[src/rtl/aes_key_expansion.sv]
// AES-128 iterative key schedule with an 11-entry round-key table.
// It takes one cipher key through a valid/ready handshake and expands one
// round key per cycle. Any round key can then be read by index with a
// one-cycle registered latency.
// Ports:
//   Clk, Rst_n : clock and synchronous active-low reset.
//   Key_valid  : Key carries a new cipher key.
//   Key_ready  : block can accept a key.
//   Key        : cipher key, byte 0 is [127:120].
//   Keys_ready : all round keys in the table are valid.
//   Round_idx  : round key index to read (0..10; 11..15 read as zero).
//   Round_key  : registered round key selected by Round_idx.
module aes_key_expansion #(
  parameter int unsigned KEY_WIDTH  = 128,
  parameter int unsigned NUM_ROUNDS = 10
) (
  input  logic                 Clk,
  input  logic                 Rst_n,
  input  logic                 Key_valid,
  output logic                 Key_ready,
  input  logic [KEY_WIDTH-1:0] Key,
  output logic                 Keys_ready,
  input  logic [3:0]           Round_idx,
  output logic [KEY_WIDTH-1:0] Round_key
);

  localparam int unsigned NUM_KEYS = NUM_ROUNDS + 1;
  localparam int unsigned CNT_W    = 4;

  // Forward S-box, entry 0 in the most significant byte.
  localparam logic [2047:0] SBOX_TABLE = {
    128'h637c777bf26b6fc53001672bfed7ab76, 128'hca82c97dfa5947f0add4a2af9ca472c0,
    128'hb7fd9326363ff7cc34a5e5f171d83115, 128'h04c723c31896059a071280e2eb27b275,
    128'h09832c1a1b6e5aa0523bd6b329e32f84, 128'h53d100ed20fcb15b6acbbe394a4c58cf,
    128'hd0efaafb434d338545f9027f503c9fa8, 128'h51a3408f929d38f5bcb6da2110fff3d2,
    128'hcd0c13ec5f974417c4a77e3d645d1973, 128'h60814fdc222a908846eeb814de5e0bdb,
    128'he0323a0a4906245cc2d3ac629195e479, 128'he7c8376d8dd54ea96c56f4ea657aae08,
    128'hba78252e1ca6b4c6e8dd741f4bbd8b8a, 128'h703eb5664803f60e613557b986c11d9e,
    128'he1f8981169d98e949b1e87e9ce5528df, 128'h8ca1890dbfe6426841992d0fb054bb16
  };

  typedef enum logic [1:0] {
    IDLE,
    EXPAND,
    READY
  } state_e;

  state_e               state_q, state_d;
  logic [CNT_W-1:0]     cnt_q, cnt_d;
  logic                 key_ready_q, key_ready_d;
  logic                 keys_ready_q, keys_ready_d;
  logic [KEY_WIDTH-1:0] round_key_q, round_key_d;
  logic [KEY_WIDTH-1:0] rk_q [NUM_KEYS];

  logic                 xfer_c;
  logic                 wr_en_c;
  logic [KEY_WIDTH-1:0] prev_rk_c;
  logic [KEY_WIDTH-1:0] next_rk_c;

  // Entry b sits at bit offset (255-b)*8, and 255-b is ~b.
  function automatic logic [7:0] sub_byte(input logic [7:0] b);
    logic [10:0] base;
    base = {~b, 3'b000};
    return SBOX_TABLE[base +: 8];
  endfunction

  function automatic logic [7:0] rcon(input logic [CNT_W-1:0] i);
    logic [7:0] r;
    case (i)
      4'd1:    r = 8'h01;
      4'd2:    r = 8'h02;
      4'd3:    r = 8'h04;
      4'd4:    r = 8'h08;
      4'd5:    r = 8'h10;
      4'd6:    r = 8'h20;
      4'd7:    r = 8'h40;
      4'd8:    r = 8'h80;
      4'd9:    r = 8'h1b;
      4'd10:   r = 8'h36;
      default: r = 8'h00;
    endcase
    return r;
  endfunction

  // One key-schedule step: rk[cnt] from rk[cnt-1].
  always_comb begin
    logic [31:0] w0, w1, w2, w3, rot, t, n0, n1, n2, n3;
    prev_rk_c = '0;
    if (cnt_q != '0 && cnt_q <= CNT_W'(NUM_ROUNDS)) begin
      prev_rk_c = rk_q[cnt_q - CNT_W'(1)];
    end
    w0  = prev_rk_c[127:96];
    w1  = prev_rk_c[95:64];
    w2  = prev_rk_c[63:32];
    w3  = prev_rk_c[31:0];
    rot = {w3[23:0], w3[31:24]};
    t   = {sub_byte(rot[31:24]), sub_byte(rot[23:16]),
           sub_byte(rot[15:8]),  sub_byte(rot[7:0])} ^ {rcon(cnt_q), 24'h0};
    n0  = w0 ^ t;
    n1  = w1 ^ n0;
    n2  = w2 ^ n1;
    n3  = w3 ^ n2;
    next_rk_c = {n0, n1, n2, n3};
  end

  // Next-state, handshake and read-port logic.
  always_comb begin
    state_d      = state_q;
    cnt_d        = cnt_q;
    keys_ready_d = keys_ready_q;
    wr_en_c      = 1'b0;
    xfer_c       = Key_valid && key_ready_q;
    round_key_d  = '0;

    case (state_q)
      IDLE, READY: begin
        if (xfer_c) begin
          state_d      = EXPAND;
          cnt_d        = CNT_W'(1);
          keys_ready_d = 1'b0;
        end
      end
      EXPAND: begin
        wr_en_c = 1'b1;
        cnt_d   = cnt_q + CNT_W'(1);
        if (cnt_q == CNT_W'(NUM_ROUNDS)) begin
          state_d      = READY;
          keys_ready_d = 1'b1;
        end
      end
      default: state_d = IDLE;
    endcase

    // Registered copy of the state decode so Key_ready is low throughout reset.
    key_ready_d = (state_d != EXPAND);

    if (Round_idx <= 4'(NUM_ROUNDS)) begin
      round_key_d = rk_q[Round_idx];
    end
  end

  // Control and output registers.
  always_ff @(posedge Clk) begin
    if (!Rst_n) begin
      state_q      <= IDLE;
      cnt_q        <= '0;
      key_ready_q  <= 1'b0;
      keys_ready_q <= 1'b0;
      round_key_q  <= '0;
    end else begin
      state_q      <= state_d;
      cnt_q        <= cnt_d;
      key_ready_q  <= key_ready_d;
      keys_ready_q <= keys_ready_d;
      round_key_q  <= round_key_d;
    end
  end

  // Round-key table; a read on a write edge sees the old entry.
  always_ff @(posedge Clk) begin
    if (!Rst_n) begin
      for (int i = 0; i < NUM_KEYS; i++) begin
        rk_q[i] <= '0;
      end
    end else begin
      if (xfer_c) begin
        rk_q[0] <= Key;
      end
      if (wr_en_c) begin
        rk_q[cnt_q] <= next_rk_c;
      end
    end
  end

  assign Key_ready  = key_ready_q;
  assign Keys_ready = keys_ready_q;
  assign Round_key  = round_key_q;

endmodule

[config.mk]
export PLATFORM = asap7
export DESIGN_NAME = aes_key_expansion
export DESIGN_NICKNAME = d
export VERILOG_FILES = /design/src/rtl/aes_key_expansion.sv
export SDC_FILE = /design/constraint.sdc
export NUM_CORES = 2
export LEC_CHECK = 0
export BUFFER_PORTS_ARGS = -buffer_cell BUFx3_ASAP7_75t_R
export CAP_MARGIN = 10
export CORE_MARGIN = 0.75
export CORE_UTILIZATION = 65
export CORNER = BC
export DETAILED_ROUTE_END_ITERATION = 10
export PLACE_DENSITY_LB_ADDON = 0.2
export SETUP_SLACK_MARGIN = 5.0
export SLEW_MARGIN = 20
export SYNTH_ARGS = -nofsm -noshare
export SYNTH_HDL_FRONTEND = slang
export SYNTH_SLANG_ARGS = --single-unit
[constraint.sdc]
# times in ps, capacitances in fF
create_clock -name Clk -period 809 [get_ports Clk]
set_input_delay 40.45 -clock Clk [delete_from_list [all_inputs] [get_ports Clk]]
set_output_delay 40.45 -clock Clk [all_outputs]
set_load 2 [all_outputs]
## Word level (Yosys, flattened, before mapping)

Memory sizes are Yosys's and may differ from the RTL's. A register that Yosys moved wholly into a read port is not among the register bits.
Cells that the tools add are included.
W data, S select, Z words.

- Register bits after elaboration: 8
- RAM bits: 1408
- Memory bits (read-only): 128
- Bits of input ports: 135
- Output and inout port bits: 130
- Logic and storage cells: 64
- Memories kept: 2

- $add $sub $neg: 2
- $lt $le $gt $ge: 2
- Equal/unequal tests: 6
- Shifts and indexed selects: 4
- Mux-type cells: 23
- Bitwise operators: 10
- Reduce and logical (&&, ||, !) cells: 11

Memories:

| memory | words | bits a word | rd ports | clocked after memory_dff | write ports | RTL line | text |
|---|---|---|---|---|---|---|---|
| rk_q | 11 | 128 | 2 | 1 | 11 | 53 | `logic [KEY_WIDTH-1:0] rk_q [NUM_KEYS];` |
| (no name shown) | 16 | 8 | 1 | 1 | 0 | 69 | `case (i)` |

Operators with widths:

| cell | number |
|---|---|
| $shiftx A2048 B12 Y8 const A | 4 |
| $mux W128 | 3 |
| $xor A32 B32 Y32 | 5 |
| $reduce_or A128 Y1 | 1 |
| $not A8 Y8 | 4 |
| $mux W4 | 4 |
| $mux W1 | 11 |
| $le A4 B4 Y1 const B | 2 |
| $pmux W4 S2 | 1 |
| $add A4 B1 Y4 const B | 1 |
| $eq A4 B4 Y1 const B | 1 |
| $mux W2 | 2 |
| $ne A2 B2 Y1 const B | 2 |
| $pmux W2 S2 | 1 |
| $reduce_and A2 Y1 | 2 |
| $reduce_bool A4 Y1 | 1 |
| $sub A4 B1 Y4 const B | 1 |
| $reduce_and A3 Y1 | 1 |
| $eq A2 B1 Y1 const B | 1 |
| $eq A2 B2 Y1 const B | 1 |
| $logic_and A1 B1 Y1 | 2 |
| $logic_not A2 Y1 | 1 |
| $ne A2 B1 Y1 const B | 1 |
| $pmux W1 S2 | 1 |
| 4 further kinds | 4 |

## Logic depth before layout (Yosys ltp)

- Depth after elaboration: 11
- Gate-level depth with buffers: 22
- Gate-level depth less buffers: 15

## Worst setup path after synthesis

Ideal clock, no wire load.

- Kind: register -> register
- Start: register cnt_q[2]
- End: memory rk_q[10][36]
- Library setup time: 12.6 ps
- Arrival: 479.4 ps
- Required time: 796.4 ps
- Setup slack: 317.0 ps
- Cell stages (with the launch flop): 19
- Path buffers: 3
- Period minus slack after synthesis: 492.0 ps
- Cell sequence: DFFHQNx1 > BUFx3 > AND3x1 > XNOR2x2 > BUFx6f > OA211x2 > OR3x2 > OA211x2 > BUFx4f > OR2x2 > AOI21x1 > OA21x2 > AOI211x1 > OR4x1 > OA211x2 > XOR2x2 > XOR2x2 > XNOR2x2 > OAI22x1

RTL lines:

| element | RTL line | text |
|---|---|---|
| start, declared | 49 | `logic [CNT_W-1:0] cnt_q, cnt_d;` |
| start signal, assigned | 152 | `cnt_q <= cnt_d;` |
| end, declared | 53 |  |

==> flow_metrics.env <==
export IMPL_outcome="complete, no violations"
export IMPL_vias_per_cell=10.1
export IMPL_insertion_delay_ps=109
export IMPL_tns_ps=0
export IMPL_ys_seq_area_share_pct=32.4
export IMPL_grt_pass1_vias=141000
export IMPL_hold_viol=0
export IMPL_place_congestion=0.722
export IMPL_critPathCaptureType="flop"
export IMPL_vias=171000
export IMPL_multi_input_area_um2=1140
export IMPL_syn_area_um2=1970
export IMPL_synthSimpleGateAreaFrac_pct=23.8
export IMPL_grt_overflow_total=0
export IMPL_finalSetupViolations=0
export IMPL_ir_worst_vdd_mv=3.59
export IMPL_mostFrequentLayoutCell="DFFHQNx1"
export IMPL_worst_slew_pin_slew_ps=305
export IMPL_port_buffers=264
export IMPL_relSlewSlack_pct=4.79
export IMPL_period_share_pct=93.6
export IMPL_synth_seq_cells=2192
export IMPL_grt_pass1_wl_um=93000
export IMPL_fp_dieW_um=56.6
export IMPL_cts_tree="built"
export IMPL_area_delta_synth_final_pct=3.79
export IMPL_cap_violations=0
export IMPL_grt_usage_pct=24.0
export IMPL_netlist_cell_type_count=47
export IMPL_fin_area_um2=2050
export IMPL_mostFrequentLayoutCells="DFFHQNx1 (2190), NAND2x1 (2148), OA211x2 (2034)"
export IMPL_route_m3_wl_um=30600
export IMPL_worstPathCellList="BUFx6f > BUFx16f > BUFx3 > BUFx6f > OA211x2 > OR3x1 > AND3x1 > NOR2x1 > XNOR2x2 > NAND2x1 > XNOR2x2 > XNOR2x2 > XNOR2x2 > OAI22x1"
export IMPL_critPathLaunchType="flop"
export IMPL_synth_xor_area_share_pct=1.55
export IMPL_holdBufCountCts=728
export IMPL_dpl_instance_area_um2=1920
export IMPL_grt_max_degree=140
export IMPL_maxSlewViolCount=0
export IMPL_start_util_pct=65.4
export IMPL_dieArea_um2=3200
export IMPL_final_min_clock_period_ps=757
export IMPL_synthAdderAreaFrac_pct=0.0466
export IMPL_crit_required_ps=893
export IMPL_synth_comb_area_leader="compound AO/OA/AOI/OAI gates"
export IMPL_ys_async_sr_fraction_pct=0
export IMPL_first_iter_violations=5730
export IMPL_route_m4_wl_um=15200
export IMPL_pin_count=265
export IMPL_fillCellCount=16100
export IMPL_crit_top_cell="XNOR2x2"
export IMPL_synth_cells=16500
export IMPL_clock_sinks=2192
export IMPL_routedWlPerCell_um=3.98
export IMPL_row_count=203
export IMPL_synth_ff_type="DFFHQNx1"
export IMPL_drive_gt1_share_pct=30.9
export IMPL_post_cts_setup_buffers=0
export IMPL_crit_fanout=108
export IMPL_cts_buffer_depth=4
export IMPL_ctsResizeCount=0
export IMPL_drt_pass1_iter_count=6
export IMPL_yosysWarnings=1
export IMPL_powerDensity_nw_per_um2=6260
export IMPL_antenna_cells=0
export IMPL_drt_total_wl_um=67600
export IMPL_max_stage_delay_ps=85
export IMPL_cts_root_buf="BUFx16f"
export IMPL_nets=16400
export IMPL_crit_type="reg -> reg"
export IMPL_core_area_um2=3020
export IMPL_clkTransAtPathRegs_ps=19
export IMPL_die_y_um=56.6
export IMPL_cp_slowest_cell="DFFHQNx3"
export IMPL_ctsHtreeMaxLevel=3
export IMPL_cts_buffers_inserted=115
export IMPL_syn_nets=16700
export IMPL_highest_layer="M7"
export IMPL_leakage_nw=1420
export IMPL_timing_fmax_mhz=1320
export IMPL_fin_worst_skew_ps=17.7
export IMPL_m2_length_um=17900
export IMPL_hpwl_um=40000
export IMPL_rsz0062_at_grt="no"
export IMPL_drcViolationCount=0
export IMPL_seqCellArea_um2=639
export IMPL_avgSynthCellArea_um2=0.119
export IMPL_ant_nets=0
export IMPL_synth_compound_area_share_pct=32.6
export IMPL_cp_arrival_ps=841
export IMPL_min_path_type="in -> reg"
## synth_stat cells (all sizes together), types with 312 or more instances
cell type,count,area (um2)
NOR2,312,27.3
DFFHQN,2192,639
OA21,406,41.4
OA211,2034,237
OAI22,626,91.3
AND2,629,55.3
AO21,1546,135
INV,1498,65.5
NAND2,2159,189
OAI21,320,37.3
BUF,1687,126
AND3,909,79.5
OR3,964,84.4
## critical path, delay by kind of cell, from the launching register on
family          cells  cell delay, ps
simple gates        4              66
buf+inv             4             164
flops               1              85
xor+xnor            4             171
compound gates      2              84
## cell type report
class / count / share of cell area (%)
timing repair buffer: 1311 / 5.56
sequential: 2192 / 31.2
inverter: 1498 / 3.21
clock buffer: 182 / 3.12
multi-input combinational: 11100 / 55.9
clock inverter: 21 / 0.135
tap: 611 / 0.870
## state kept, by name (all words and copies together), names as in the netlist, named ones only
register and flops:
state_q 2, Key_ready 1, cnt_q 4, Round_key 128
Keys_ready 1, rk_q 2048
## report_power, final
| part | internal, mW | switching (mW) | total (mW) |
|---|---|---|---|
| sequential | 4.15 | 0.0408 | 4.19 |
| clock | 2.38 | 1.55 | 3.93 |
| combinational | 1.80 | 2.89 | 4.69 |
| total | 8.33 | 4.48 | 12.8 |
## logic make-up after synthesis
kind of cell	after synthesis
XOR/XNOR	191
adder cells (fa/ha/maj)	7
buffers and inverters	3185
flip-flops	2192
AND/OR/NAND/NOR	5291
AO/OA/AOI/OAI	5659
## worst paths after layout
kind	startpoint	end	slack (ps)	depth (start not counted)
hold reg to reg	rk_q[13][96]$_DFFE_PP_	rk_q[13][96]$_DFFE_PP_	34	1
setup / recovery	cnt_q[1]$_SDFFE_PN0P_	rk_q[10][22]$_DFFE_PP_	52	14
hold / removal	Key[121]	rk_q[0][121]$_DFFE_PP_	15	6
setup reg to reg	cnt_q[1]$_SDFFE_PN0P_	rk_q[10][22]$_DFFE_PP_	52	14
## metrics by stage
| stage | utilization [%] | total power, mW | worst slack (ps) | cells | hold slack (ps) |
|---|---|---|---|---|---|
| 6_report | 67.8 | 12.8 | 52.1 | 17000 | 15.0 |
| 5_1_grt | 67.8 | 12.9 | 74.8 | 17000 | 9.08 |
| 3_3_place_gp | 63.7 | 8.75 | 111 | 16000 | 34.1 |
| 2_1_floorplan | - | 8.02 | 317 | 16500 | 33.2 |
| 4_1_cts | 67.6 | 12.6 | 101 | 16900 | 0.102 |
| 3_5_place_dp | 63.7 | 8.75 | 107 | 16000 | 33.9 |
## per-layer routing
metal  vias up  GRT usage [%]
M1       57500              -
M2       89200           51.2
M3       21100           46.4
M4        2625           12.7
M5         212           7.15
M6           8          0.750
M7           -          0.180
(Power assumes the default switching activity.)
